--- src/rtl/pmod_arbiter_pkg.sv ---
// Shared types and helpers for the PMOD ownership arbiter.
// The owner code NUM_SS always denotes the core.
package pmod_arbiter_pkg;

    typedef enum logic [0:0] {
        ST_ACTIVE = 1'b0,
        ST_DRAIN  = 1'b1
    } arb_state_e;

    // Any request outside 0..num_ss-1 is a request for the core.
    function automatic logic [7:0] norm_sel(input logic [7:0] sel, input logic [7:0] num_ss);
        return (sel < num_ss) ? sel : num_ss;
    endfunction

endpackage

--- src/rtl/pmod_sync.sv ---
// Multi-stage synchroniser for the asynchronous PMOD pad inputs.
// Stage 0 samples the pad; the last stage is the only safe output.
module pmod_sync #(
    parameter int WIDTH  = 8,
    parameter int STAGES = 2
) (
    input  logic             clk_in,
    input  logic             reset_in,
    input  logic [WIDTH-1:0] d_in,
    output logic [WIDTH-1:0] q_out
);

    logic [STAGES-1:0][WIDTH-1:0] sync_q;
    logic [STAGES-1:0][WIDTH-1:0] sync_d;

    always_comb begin
        sync_d = {sync_q[STAGES-2:0], d_in};
    end

    always_ff @(posedge clk_in or posedge reset_in) begin
        if (reset_in) begin
            sync_q <= '0;
        end else begin
            sync_q <= sync_d;
        end
    end

    assign q_out = sync_q[STAGES-1];

endmodule

--- src/rtl/pmod_arbiter.sv ---
// Hands the PMOD GPIO pins between the core and a set of subsystems,
// tristating the pins for a guard period on every change of owner.
module pmod_arbiter
    import pmod_arbiter_pkg::*;
#(
    parameter int IOCELL_CFG_W = 5,
    parameter int IOCELL_COUNT = 26,
    parameter int NUM_GPIO     = 8,
    parameter int NUM_SS       = 5,
    parameter int GUARD_CYCLES = 4,
    parameter int SYNC_STAGES  = 2
) (
    input  logic                                clk_in,
    input  logic                                reset_in,
    input  logic [IOCELL_COUNT*IOCELL_CFG_W-1:0] cell_cfg_from_core,
    output logic [IOCELL_COUNT*IOCELL_CFG_W-1:0] cell_cfg_to_io,
    input  logic [NUM_GPIO-1:0]                 gpio_from_core,
    output logic [NUM_GPIO-1:0]                 gpio_to_core,
    input  logic [NUM_GPIO-1:0]                 gpio_from_io,
    output logic [NUM_GPIO-1:0]                 gpio_to_io,
    input  logic [7:0]                          pmod_sel,
    input  logic [NUM_SS*NUM_GPIO-1:0]          ss_pmod_gpio_oe,
    input  logic [NUM_SS*NUM_GPIO-1:0]          ss_pmod_gpo,
    output logic [NUM_SS*NUM_GPIO-1:0]          ss_pmod_gpi,
    output logic [NUM_SS-1:0]                   ss_grant,
    output logic                                switch_busy,
    output logic [7:0]                          active_sel
);

    localparam int         PMOD_BASE  = IOCELL_COUNT - NUM_GPIO;
    localparam logic [7:0] OWNER_CORE = 8'(NUM_SS);
    localparam logic [7:0] GUARD_LOAD = 8'(GUARD_CYCLES - 1);

    arb_state_e          state_q, state_d;
    logic [7:0]          owner_q, owner_d;
    logic [7:0]          pending_q, pending_d;
    logic [7:0]          count_q, count_d;
    logic [7:0]          sel_n;
    logic [NUM_GPIO-1:0] gpio_sync;

    pmod_sync #(
        .WIDTH  (NUM_GPIO),
        .STAGES (SYNC_STAGES)
    ) u_sync (
        .clk_in   (clk_in),
        .reset_in (reset_in),
        .d_in     (gpio_from_io),
        .q_out    (gpio_sync)
    );

    assign gpio_to_core = gpio_sync;
    assign sel_n        = norm_sel(pmod_sel, OWNER_CORE);

    always_ff @(posedge clk_in or posedge reset_in) begin
        if (reset_in) begin
            state_q   <= ST_ACTIVE;
            owner_q   <= OWNER_CORE;
            pending_q <= OWNER_CORE;
            count_q   <= '0;
        end else begin
            state_q   <= state_d;
            owner_q   <= owner_d;
            pending_q <= pending_d;
            count_q   <= count_d;
        end
    end

    // A new request during DRAIN restarts the guard; the owner only changes once
    // the request has been stable for the whole guard period.
    always_comb begin
        state_d   = state_q;
        owner_d   = owner_q;
        pending_d = pending_q;
        count_d   = count_q;
        case (state_q)
            ST_ACTIVE: begin
                if (sel_n != owner_q) begin
                    state_d   = ST_DRAIN;
                    pending_d = sel_n;
                    count_d   = GUARD_LOAD;
                end
            end
            ST_DRAIN: begin
                if (sel_n != pending_q) begin
                    pending_d = sel_n;
                    count_d   = GUARD_LOAD;
                end else if (count_q == 8'd0) begin
                    owner_d = pending_q;
                    state_d = ST_ACTIVE;
                end else begin
                    count_d = count_q - 8'd1;
                end
            end
            default: begin
                state_d = ST_ACTIVE;
            end
        endcase
    end

    always_comb begin
        cell_cfg_to_io = cell_cfg_from_core;
        gpio_to_io     = '0;
        ss_pmod_gpi    = '0;
        ss_grant       = '0;
        for (int j = 0; j < NUM_GPIO; j++) begin
            cell_cfg_to_io[(PMOD_BASE + j) * IOCELL_CFG_W] = 1'b0;
        end
        if (state_q == ST_ACTIVE) begin
            if (owner_q == OWNER_CORE) begin
                gpio_to_io = gpio_from_core;
                for (int j = 0; j < NUM_GPIO; j++) begin
                    cell_cfg_to_io[(PMOD_BASE + j) * IOCELL_CFG_W] =
                        cell_cfg_from_core[(PMOD_BASE + j) * IOCELL_CFG_W];
                end
            end else begin
                for (int k = 0; k < NUM_SS; k++) begin
                    if (owner_q == 8'(k)) begin
                        gpio_to_io = ss_pmod_gpo[k*NUM_GPIO +: NUM_GPIO];
                        ss_pmod_gpi[k*NUM_GPIO +: NUM_GPIO] = gpio_sync;
                        ss_grant[k] = 1'b1;
                        for (int j = 0; j < NUM_GPIO; j++) begin
                            cell_cfg_to_io[(PMOD_BASE + j) * IOCELL_CFG_W] =
                                ss_pmod_gpio_oe[k*NUM_GPIO + j];
                        end
                    end
                end
            end
        end
    end

    assign switch_busy = (state_q == ST_DRAIN);
    assign active_sel  = owner_q;

endmodule

--- config.mk ---
export PLATFORM = asap7
export DESIGN_NAME = pmod_arbiter
export DESIGN_NICKNAME = d
export VERILOG_FILES = /design/src/rtl/pmod_arbiter_pkg.sv /design/src/rtl/pmod_sync.sv /design/src/rtl/pmod_arbiter.sv
export SDC_FILE = /design/constraint.sdc
export NUM_CORES = 1
export LEC_CHECK = 0
export BUFFER_PORTS_ARGS = -buffer_cell BUFx2_ASAP7_75t_R
export CAP_MARGIN = 20
export CORE_AREA = 1 1 14 14.2
export CORNER = BC
export DETAILED_ROUTE_END_ITERATION = 16
export DIE_AREA = 0 0 15 15.2
export MAX_ROUTING_LAYER = M5
export PLACE_DENSITY = 0.68
export SLEW_MARGIN = 0
export SYNTH_ARGS = -nofsm -noshare
export SYNTH_HDL_FRONTEND = slang
export SYNTH_HIERARCHICAL = 1
export SYNTH_MINIMUM_KEEP_SIZE = 0
export SYNTH_SLANG_ARGS = --single-unit
--- constraint.sdc ---
# times in ps, capacitances in fF
create_clock -name clk_in -period 195 [get_ports clk_in]
set_input_delay 19.5 -clock clk_in [delete_from_list [all_inputs] [get_ports clk_in]]
set_output_delay 19.5 -clock clk_in [all_outputs]
set_load 1 [all_outputs]
# --- Word-level counts from Yosys, hierarchy flattened ---
# Cells that the tools add are included.
word_totals:
  out_inout_bits: 200
  ff_bits: 41
  word_cells: 114
op_classes:
  reduce_logical: 5
  eq_ne: 10
  n_addsub: 1
  bitwise_logic: 2
  muxes: 89
  order_cmp: 1
op_table:
  columns: ["cell", "count"]
  rows:
  - ["8-bit two-way mux", 18]
  - ["40-bit two-way mux", 2]
  - ["1-bit two-way mux", 64]
  - ["8-bit one-hot mux with 2 select lines", 2]
  - ["8-bit by 2-bit equality test with 1-bit output, second input constant", 2]
  - ["8-bit by 3-bit equality test with 1-bit output, second input constant", 2]
  - ["8-bit logical NOT", 2]
  - ["8-bit != test", 2]
  - ["5-bit two-way mux", 2]
  - ["8-bit by 1-bit equality test with 1-bit output, second input constant", 1]
  - ["8-bit by 3-bit less-than comparator with 1-bit output, second input constant", 1]
  - ["8-bit by 1-bit subtractor with 8-bit output, second input constant", 1]
  - ["2-bit AND reduction", 2]
  - ["3-bit != test, second input constant", 1]
  - ["3-bit AND reduction", 1]
  - ["2-bit by 1-bit != test with 1-bit output, second input constant", 1]
  - ["2-bit != test, second input constant", 1]
  - ["1-bit NOT", 2]
  - ["1-bit one-hot mux with 2 select lines", 1]

# --- Logic depth before layout (Yosys ltp) ---
# Gate-level depths: netlist of run 1.
logic_depth:
  word_depth: 8
  mapped_depth: 8
  ltp_nobuf: 6

# --- Cells and area by module ---
# The synthesis of run 1 kept the hierarchy.
by_module_without_submodules:
  columns: ["mod", "n_inst", "seq_area_each_um2", "area_per_inst_um2", "cells_per_inst"]
  rows:
  - ["pmod_arbiter", 1, 5.686, 36.858, 364]
  - ["pmod_sync", 1, 6.065, 7.348, 34]

# --- Worst setup path after synthesis of run 1 ---
# No wires, ideal clock.
synth_path:
  kind: "reg2out"
  start: "register owner_q[2] (netlist: active_sel[2])"
  end: "output port gpio_to_io[0]"
  path_slack_ps: -6.2
  path_stages_with_launch: 8
  t_arrival_ps: 181.7
  path_cell_list: "DFFASRHQNx1 > BUFx2 > INVx1 > AND3x1 > BUFx2 > BUFx2 > AO22x1 > OA21x2"
synth_between:
  elab_chain_cells: 8
  word_cells_on_any_way: 13
  cone_classes: "5 x eq/ne; 7 x mux; 1 x reduce/logical"
synth_lines:
  columns: ["element", "line_no", "rtl"]
  rows:
  - ["from (decl)", "pmod_arbiter.sv:35", "logic [7:0] owner_q, owner_d;"]
  - ["from (signal assigned)", "pmod_arbiter.sv:62", "owner_q <= owner_d;"]
  - ["8-bit logical NOT", "pmod_arbiter.sv:117", "if (owner_q == 8'(k)) begin"]
  - ["8-bit two-way mux (5 in a row)", "pmod_arbiter.sv:117", null]
  - ["8-bit two-way mux *", "pmod_arbiter.sv:109", "if (owner_q == OWNER_CORE) begin"]
  - ["8-bit two-way mux *", "pmod_arbiter.sv:108", "if (state_q == ST_ACTIVE) begin"]
  - ["to (decl)", "pmod_arbiter.sv:20", "output logic [NUM_GPIO-1:0] gpio_to_io,"]
# Every way passes the cells marked *; elsewhere a longest branch is shown, timed or not.

# --- Final worst setup path of run 1 ---
layout_path:
  start: "register owner_q[2] (netlist: active_sel[2])"
  end: "output port cell_cfg_to_io[125]"
layout_between:
  elab_chain_cells: 8
  word_cells_on_any_way: 13
  cone_classes: "5 x eq/ne; 7 x mux; 1 x reduce/logical"
layout_lines:
  columns: ["element", "line_no", "rtl"]
  rows:
  - ["8-bit logical NOT", "pmod_arbiter.sv:117", null]
  - ["1-bit two-way mux (5 in a row)", "pmod_arbiter.sv:117", null]
  - ["1-bit two-way mux *", "pmod_arbiter.sv:109", null]
  - ["1-bit two-way mux *", "pmod_arbiter.sv:108", null]
  - ["to (decl)", "pmod_arbiter.sv:16", "output logic [IOCELL_COUNT*IOCELL_CFG_W-1:0] cell_cfg_to_io,"]
# Marked as above.

==> results by group, run 1 <==
Synthesis
  – Post-synthesis cell type count: 37
  – Area leader, netlist: DFFASRHQNx1
  – Avg Synthesized Cell Area: 0.111 um^2
  – Post-Synthesis Cells: 398
  – Synth top area share: 0.266
  – Most used flip-flop cell after synthesis: DFFASRHQNx1
  – Share of async-settable or async-resettable flops after synthesis: 1.00
  – Cell Area, Synth: 44.2 um^2
  – Top post-synthesis cells by area: DFFASRHQNx1 (27%), BUFx2 (24%), AND3x1 (10%), AO22x1 (8.3%), AO221x1 (5.3%)
  – Synth Warn #: 33
  – Register area share after synthesis: 0.266
  – Yosys reg bits: 31

Clock tree
  – CTS sink count: 31
  – CTS max path bufs: 2
  – CTS tree: done
  – CTS Root Buffer Type: BUFx4
  – Clock Latency Late Sink: 40 ps
  – Clock-pin slew on the worst setup and hold paths: 14 ps
  – CTS buffer count: 5
  – H-tree levels: 2

Detailed routing
  – Final ANT Viol Nets: 0
  – Routed vias: 4166
  – DR iter-0 viols: 53
  – Drt pass-1 iters: 4
  – DR DRC count: 0
  – Routed vias/inst: 6.59
  – Wire per inst: 2.56 um
  – Final WL: 1620 um

Timing
  – Crit share post-route: 1.31
  – Worst setup margin: -60.4 ps
  – Fin. Hold Viols: 0
  – Setup TNS: -2389 ps
  – Min Tclk post-route: 255 ps
  – Final setup fails: 61
  – Max transition margin: 0.689
  – Final Skew: 1.69 ps
  – Hold_ws: 1.53 ps
  – Worst-Margin Slew: 99.4 ps
  – Max Slew Vio Count: 0
  – RSZ-0062 raised after global routing: yes
  – Fmax: 3.92 GHz

Setup path
  – Crit path cell chain: INVx1 > AND3x2 > BUFx3 > AO22x1 > AO221x1 > OA21x2 > BUFx2
  – Worst endpoint required time: 176 ps
  – Slowest cell on crit path: DFFASRHQNx1
  – Crit end category: primary output
  – Crit Reg-Reg Endpoint: active_sel[2]
  – Register-to-register path setup slack: 6 ps
  – Crit-path max cell delay: 56 ps
  – Setup CP Type: flip-flop to primary output
  – R2r startpoint: switch_busy
  – Worst Path Max Fanout: 6
  – CP arrival: 236 ps
  – CP startpoint kind: flip-flop
  – FF-to-FF path depth: 6

Flow run
  – MaxCap Viol Count: 0

Power and ir drop
  – Max IR drop VDD: 6.12 mV
  – Leak: 34.9 nW
  – Pwr/cell area: 24100 mW/mm^2

Final layout
  – Finished Cell Area: 57.7 um^2
  – Commonest non-fill, non-tap cell in the layout: BUFx2
  – Fillers: 821
  – Ratio of cells with drive above 1 in the final layout: 0.604
  – Ant diodes: 0
  – NumNets Final: 772
  – Syn-to-layout area delta: 30.5%
  – Most frequent cells in the layout: BUFx2 (204), AND3x1 (46), BUFx3 (34)
  – Core Util, Final: 0.343

Die
  – Row count: 48
  – Io pins: 436
  – Core area: 168 um^2
  – Die width: 15 um
  – Initial Utilization: 0.263
  – Die area: 228 um^2
  – Die Ht: 15.2 um

Placement
  – Post-DP Area: 54.5 um^2
  – DPL Wire Length: 1380 um
  – Buffers on Ports: 186
  – Gp weighted congestion: 0.605

Global route
  – Tot GR Track Use: 0.107
  – Largest net degree at the start of global routing: 61
  – Grt total ovfl: 0
  – Global-route wire length before repair: 2290 um
  – Number of global-route vias before repair: 4011

Outcome
  – Run status: complete, but fails checks
  – Failing checks: negative setup slack

Worst hold path
  – Hold endpoint: u_sync/sync_d[13]
  – Hold Crit Class: input port to flip-flop
  – Hold_sp: gpio_from_io[5]
  – Hold Path Depth: 3
-- worst max-delay path: cells and delay by family, from the launching register on --
| kind | cells | cell delay, ps |
|---|---|---|
| DFF | 1 | 56 |
| and+or+nand+nor | 1 | 30 |
| buffers and inverters | 3 | 47 |
| AOI/OAI and AO/OA | 3 | 61 |
-- Yosys cell counts (2+ instances only) --
library cell and count:
OAI21x1 2, OA21x2 20, NOR2x1 5, AO221x1 16
AND3x1 51, AO21x1 13, BUFx2 147, TIEHIx1 2
AO222x2 4, INVx1 20, BUFx6f 2, NAND2x1 6
INVx3 17, DFFASRHQNx1 31, AND2x2 13, AO22x1 28
-- how the worst max path moves through the flow --
stage	from	to	depth (start not counted)
after floorplan	pmod_sel[7]	count_q[1]	8
after global placement	pmod_sel[7]	active_sel[1]	8
after detailed placement	pmod_sel[7]	active_sel[1]	8
after CTS	active_sel[1]	cell_cfg_to_io[120]	7
after global routing	active_sel[2]	cell_cfg_to_io[125]	7
final	active_sel[2]	cell_cfg_to_io[125]	7
-- metrics by stage --
| step | total power, mW | worst slack [ps] | cells |
|---|---|---|---|
| after floorplan | 0.938 | -5.03 | 431 |
| final | 1.39 | -60.4 | 632 |
| after global routing | 1.44 | -63.7 | 632 |
| after detailed placement | 1.15 | -20.5 | 600 |
| after CTS | 1.38 | -58.2 | 631 |
| after global placement | 1.14 | -17.4 | 600 |
-- state kept, by name, summed over array words and instances (netlist names) --
name,flops
u_sync/q_out,8
pending_q,3
u_sync/sync_d,8
active_sel,3
count_q,8
switch_busy,1
-- kinds of logic (layout without fill, tap and decap cells) --
group                     Yosys count  in the layout  share of synthesized area
buffers and inverters             187            291                      0.298
other                               3             36                    0.00297
DFF                                31             31                      0.266
xor gates and xnor gates            1              1                    0.00396
AOI/OAI and AO/OA                  89             89                      0.248
and+or+nand+nor                    87             88                      0.181
-- metal layers --
metal  wire length (um)  part of all wire  up-vias  track usage
M7                    0                 0        -            -
M4                  319              0.20      319       0.0660
M6                    0                 0        0            -
M1                    -                 -     1477            -
M5                  155             0.096        0       0.0400
M3                  598              0.37      348        0.134
M2                  547              0.34     2022        0.170
-- power by group --
| group | internal (mW) | total [mW] | switching, mW |
|---|---|---|---|
| Sequential | 0.260 | 0.305 | 0.0449 |
| Combinational | 0.462 | 0.889 | 0.426 |
| Clock | 0.118 | 0.194 | 0.0759 |
-- area by class of cell --
class / count / area, um^2 / area share
Clock buffer: 7 / 0.919 / 0.0159
Tap cell: 96 / 2.80 / 0.0485
Multi-Input combinational cell: 178 / 19.4 / 0.337
Timing Repair Buffer: 246 / 19.0 / 0.330
Inverter: 38 / 2.19 / 0.0379
Tie cell: 36 / 1.57 / 0.0273
Sequential cell: 31 / 11.8 / 0.204
-- timing repair --
| action | 4_1_cts | 5_1_grt |
|---|---|---|
| setup buffers | 6 | 1 |
| endpoints found under the setup margin | 61 | 66 |
| hold buffers | 18 | 0 |
| gates resized for setup | 8 | 4 |
| cloned | 0 | 1 |
| hold endpoints to repair | 24 | 0 |
| pin swaps | 0 | 3 |
(Power assumes the default switching activity.)
==> run 2: changes to the inputs <==
--- a/config.mk
+++ b/config.mk
@@ -9,10 +9,11 @@
 export CAP_MARGIN = 20
 export CORE_AREA = 1 1 14 14.2
 export CORNER = BC
+export CTS_BUF_LIST = BUFx8_ASAP7_75t_R
 export DETAILED_ROUTE_END_ITERATION = 16
 export DIE_AREA = 0 0 15 15.2
 export MAX_ROUTING_LAYER = M5
-export PLACE_DENSITY = 0.68
+export PLACE_DENSITY = 0.66
 export SLEW_MARGIN = 0
 export SYNTH_ARGS = -nofsm -noshare
 export SYNTH_HDL_FRONTEND = slang
==> constraint.sdc (replaced) <==
# times in ps, capacitances in fF
create_clock -name clk_in -period 310 [get_ports clk_in]
set_input_delay 62 -clock clk_in [delete_from_list [all_inputs] [get_ports clk_in]]
set_output_delay 62 -clock clk_in [all_outputs]
set_load 1 [all_outputs]
==> results by group, run 2 (synthesis results as in run 1) <==
Setup path
  – FF-to-FF path depth: 6
  – R2r startpoint: count_q[0]
  – CP arrival: 241 ps
  – Crit path cell chain: BUFx3 > AND3x1 > BUFx3 > AO221x1 > AO21x1 > AND2x2 > BUFx2
  – Crit end category: primary output
  – Worst Path Max Fanout: 18
  – Crit-path max cell delay: 50 ps
  – Crit Reg-Reg Endpoint: active_sel[2]
  – Register-to-register path setup slack: 107 ps
  – Setup crit start: active_sel[1]
  – Worst endpoint required time: 248 ps
  – Crit-path most repeated cell: BUFx3
  – CP startpoint kind: flip-flop
  – Slowest cell on crit path: DFFASRHQNx1
  – Setup CP Type: flip-flop to primary output
  – CP endpoint: cell_cfg_to_io[90]

Detailed routing
  – Routed vias: 3984
  – DR iter-0 viols: 83
  – Routed vias/inst: 6.82
  – Drt pass-1 iters: 4
  – Wire per inst: 2.74 um
  – DR DRC count: 0
  – Final ANT Viol Nets: 0
  – Final WL: 1600 um

Final layout
  – Most frequent cells in the layout: BUFx2 (186), AND3x1 (51), DFFASRHQNx1 (31), TIEHIx1 (31), AO22x1 (28)
  – Commonest non-fill, non-tap cell in the layout: BUFx2
  – Ant diodes: 0
  – NumNets Final: 723
  – Fillers: 844
  – Syn-to-layout area delta: 20.2%
  – Finished Cell Area: 53.2 um^2
  – Core Util, Final: 0.316
  – Non-filler instance count after layout: 584
  – Ratio of cells with drive above 1 in the final layout: 0.551

Die
  – Die width: 15 um
  – Core area: 168 um^2
  – Die Ht: 15.2 um
  – Die area: 228 um^2
  – Initial Utilization: 0.263
  – Io pins: 436
  – Row count: 48

Timing
  – Fin. Hold Viols: 0
  – Max Slew Vio Count: 0
  – Crit share post-route: 0.978
  – RSZ-0062 raised after global routing: no
  – Fmax: 3.30 GHz
  – Final setup fails: 0
  – Min Tclk post-route: 303 ps
  – Setup TNS: 0 ps
  – Hold_ws: 25.4 ps
  – Final Skew: 1.51 ps
  – Worst-Margin Slew: 104 ps
  – Max transition margin: 0.675

Clock tree
  – CTS Root Buffer Type: BUFx8
  – Clock Latency Late Sink: 36 ps
  – CTS sink count: 31
  – CTS buffer count: 5
  – CTS tree: done
  – Post-CTS sizing: 0
  – Clock-pin slew on the worst setup and hold paths: 11 ps
  – H-tree levels: 2
  – Post-CTS Setup Inserts: 6
  – CTS max path bufs: 2
  – Hold_buf cts: 0

Global route
  – Largest net degree at the start of global routing: 61
  – Grt total ovfl: 0
  – Number of global-route vias before repair: 3843
  – Tot GR Track Use: 0.105
  – Global-route wire length before repair: 2230 um

Placement
  – Post-DP Area: 51.6 um^2
  – Placed Cells incl. Taps: 570
  – Buffers on Ports: 186
  – Gp weighted congestion: 0.583
  – DPL Wire Length: 1330 um

Power and ir drop
  – Pwr/cell area: 14800 mW/mm^2
  – Leak: 30.1 nW
  – Max IR drop VDD: 3.98 mV

Worst hold path
  – Hold Crit Class: input port to flip-flop
  – Hold Path Depth: 1

Outcome
  – Run status: completed

Flow run
  – MaxCap Viol Count: 0
[run 2: worst min path at each step]
stage                 startpoint           endpoint  slack [ps]
6_report         gpio_from_io[4]  u_sync/sync_d[12]          25
2_1_floorplan   u_sync/sync_d[8]    u_sync/q_out[0]          34
3_3_place_gp   u_sync/sync_d[11]    u_sync/q_out[3]          34
4_1_cts          gpio_from_io[6]  u_sync/sync_d[14]          25
3_5_place_dp   u_sync/sync_d[10]    u_sync/q_out[2]          35
5_1_grt          gpio_from_io[4]  u_sync/sync_d[12]          24
[run 2: stage by stage]
step / setup WS, ps / power, mW
after floorplan: 66.3 / 0.586
after global placement: 38.6 / 0.631
after detailed placement: 33.3 / 0.640
after CTS: 8.42 / 0.789
after global routing: 1.92 / 0.818
final: 6.71 / 0.789
[run 2: worst max-delay path: cells and delay by family (launching register included)]
kind | cells | cell delay [ps]
AND/OR/NAND/NOR | 2 | 47
flip-flops | 1 | 50
AO/OA/AOI/OAI | 2 | 46
buffers and inverters | 3 | 60
[run 2: power breakdown]
part           internal [mW]  switching (mW)
clock                 0.0758          0.0556
combinational          0.218           0.243
sequential             0.164          0.0314
[run 2: area by class of cell]
class / count / area, um^2 / share of cell area
multi-input cells: 177 / 19.1 / 0.360
repair buffers: 198 / 14.7 / 0.276
flip-flops and latches: 31 / 11.8 / 0.221
well taps: 96 / 2.80 / 0.0527
inverters: 38 / 2.17 / 0.0409
tie cells: 36 / 1.57 / 0.0296
clock buffers: 5 / 0.875 / 0.0165
clock inverters: 3 / 0.175 / 0.00329
[run 2: routing by layer]
| layer | wire, um | part of all wire | GRT usage |
|---|---|---|---|
| M2 | 545 | 0.34 | 0.169 |
| M3 | 593 | 0.37 | 0.131 |
| M4 | 310 | 0.19 | 0.0613 |
| M5 | 154 | 0.096 | 0.0417 |
| M6 | 0 | 0 | - |
| M7 | 0 | 0 | - |
==> run 3: changes to the inputs <==
--- a/config.mk
+++ b/config.mk
@@ -13,7 +13,7 @@
 export DETAILED_ROUTE_END_ITERATION = 16
 export DIE_AREA = 0 0 15 15.2
 export MAX_ROUTING_LAYER = M5
-export PLACE_DENSITY = 0.66
+export PLACE_DENSITY = 0.68
 export SLEW_MARGIN = 0
 export SYNTH_ARGS = -nofsm -noshare
 export SYNTH_HDL_FRONTEND = slang
==> constraint.sdc (replaced) <==
# times in ps, capacitances in fF
create_clock -name clk_in -period 260 [get_ports clk_in]
set_input_delay 52 -clock clk_in [delete_from_list [all_inputs] [get_ports clk_in]]
set_output_delay 52 -clock clk_in [all_outputs]
set_load 1 [all_outputs]
==> results by group, run 3 (synthesis results as in run 1) <==
Outcome
  – Run status: complete, but fails checks
  – Failing checks: negative setup slack

Power and ir drop
  – Sw frac: 0.397
  – Pwr/cell area: 18500 mW/mm^2
  – Clock share of power: 0.163
  – Sequential group share of total power: 0.226
  – Combinational power share: 0.611
  – Final Power: 1.02 mW
  – Switch Pwr: 406 uW
  – Leak: 32.9 nW
  – Max IR drop VDD: 4.00 mV
  – Internal: 617 uW

Timing
  – Hold_ws: 15.7 ps
  – Final setup fails: 13
  – Worst-Margin Slew: 118 ps
  – Worst setup margin: -17.1 ps
  – Setup TNS: -161 ps
  – RSZ-0062 raised after global routing: yes
  – Fmax: 3.61 GHz
  – Final Skew: 1.52 ps
  – Fin. Hold Viols: 0
  – Max Slew Vio Count: 0
  – Min Tclk post-route: 277 ps
  – Crit share post-route: 1.07
  – Max transition margin: 0.631

Clock tree
  – Clock-pin slew on the worst setup and hold paths: 10 ps
  – CTS sink count: 31
  – H-tree levels: 2
  – Clock Latency Late Sink: 35 ps
  – CTS buffer count: 5
  – CTS Root Buffer Type: BUFx8
  – CTS tree: done
  – CTS max path bufs: 2

Final layout
  – Syn-to-layout area delta: 25.3%
  – NumNets Final: 737
  – Ratio of cells with drive above 1 in the final layout: 0.579
  – Commonest non-fill, non-tap cell in the layout: BUFx2
  – Most frequent cells in the layout: BUFx2 (184), AND3x1 (45), DFFASRHQNx1 (31), TIEHIx1 (31), AO22x1 (27)
  – Non-filler instance count after layout: 597
  – Ant diodes: 0

Die
  – Die area: 228 um^2
  – Row count: 48
  – Core area: 168 um^2
  – Die Ht: 15.2 um
  – Io pins: 436
  – Die width: 15 um
  – Initial Utilization: 0.263

Flow run
  – MaxCap Viol Count: 0

Placement
  – Placed Cells incl. Taps: 577
  – DPL Wire Length: 1320 um
  – Buffers on Ports: 186
  – Worst slack, placed: 13.6 ps
  – Gp weighted congestion: 0.609

Detailed routing
  – WL M2: 580 um
  – DR WL M3: 595 um
  – Wire per inst: 2.70 um
  – DR DRC count: 0
  – Final ANT Viol Nets: 0
  – DR iter-0 viols: 70
  – Routed vias: 4064
  – Drt pass-1 iters: 4
  – DR top layer: M5
  – Final WL: 1610 um
  – Routed vias/inst: 6.81
  – M4 routed WL: 288 um

Global route
  – Grt total ovfl: 0
  – Tot GR Track Use: 0.102
  – Number of global-route vias before repair: 3878
  – Global-route wire length before repair: 2210 um
  – Largest net degree at the start of global routing: 61

Setup path
  – Slowest cell on crit path: DFFASRHQNx1
  – Worst Path Max Fanout: 6
  – Crit-path most repeated cell: BUFx3
  – Worst endpoint required time: 208 ps
  – Setup CP Type: flip-flop to primary output
  – Crit end category: primary output
  – CP startpoint kind: flip-flop
  – Crit-path max cell delay: 50 ps
  – Crit path cell chain: BUFx3 > AND3x4 > AO222x2 > AO221x1 > AO21x1 > AND2x2 > BUFx3
  – CP arrival: 225 ps

Worst hold path
  – Hold Crit Class: input port to flip-flop
## run 3: final timing paths
check / start / endpoint / slack [ps] / depth (start not counted)
max: active_sel[2] / gpio_to_io[5] / -17 / 7
min: gpio_from_io[3] / u_sync/sync_d[11] / 16 / 1
max reg2reg: active_sel[2] / count_q[6] / 58 / 7
min reg2reg: u_sync/sync_d[11] / u_sync/q_out[3] / 34 / 1
max in group asynchronous: reset_in / active_sel[2] / 170 / 2
min in group asynchronous: reset_in / u_sync/q_out[5] / 25 / 2
## run 3: critical path: cells and delay by family (launching register included)
| family | cells | cell delay (ps) |
|---|---|---|
| flip-flops | 1 | 50 |
| buffers and inverters | 2 | 34 |
| AO/OA/AOI/OAI | 3 | 70 |
| AND/OR/NAND/NOR | 2 | 34 |
## run 3: final cells by class
type / instances / area, um^2
clock buffers: 6 / 1.05
clock inverters: 1 / 0.0583
fillers: 821 / 113
inverters: 38 / 2.20
multi-input cells: 177 / 19.6
flip-flops and latches: 31 / 11.8
well taps: 96 / 2.80
tie cells: 36 / 1.57
repair buffers: 212 / 16.4
## run 3: repair_timing
item                       in CTS  in global routing
pin swaps                       1                  5
setup buffers                   4                  6
gates cloned                    0                  3
setup endpoints to repair      16                 16
hold buffers                    0                  0
hold endpoints to repair        0                  0
gates resized for setup        12                 17
## run 3: per-stage QoR
step | utilization | area, um^2
2_1_floorplan | - | 45.7
3_3_place_gp | 0.312 | 52.4
3_5_place_dp | 0.312 | 52.4
4_1_cts | 0.322 | 54.1
5_1_grt | 0.330 | 55.4
6_report | 0.330 | 55.4
## run 3: metal layers
layer / track usage / vias up
M5: 0.0393 / 0
M7: - / -
M4: 0.0572 / 313
M1: - / 1406
M6: - / 0
M2: 0.170 / 1990
M3: 0.127 / 355
## run 3: power groups by stage
stage	logic [mW]	registers [mW]	clock network [mW]
6_report	0.625	0.231	0.167
5_1_grt	0.651	0.233	0.173
3_3_place_gp	0.531	0.237	0
3_5_place_dp	0.540	0.238	0
4_1_cts	0.567	0.233	0.170
2_1_floorplan	0.469	0.230	0
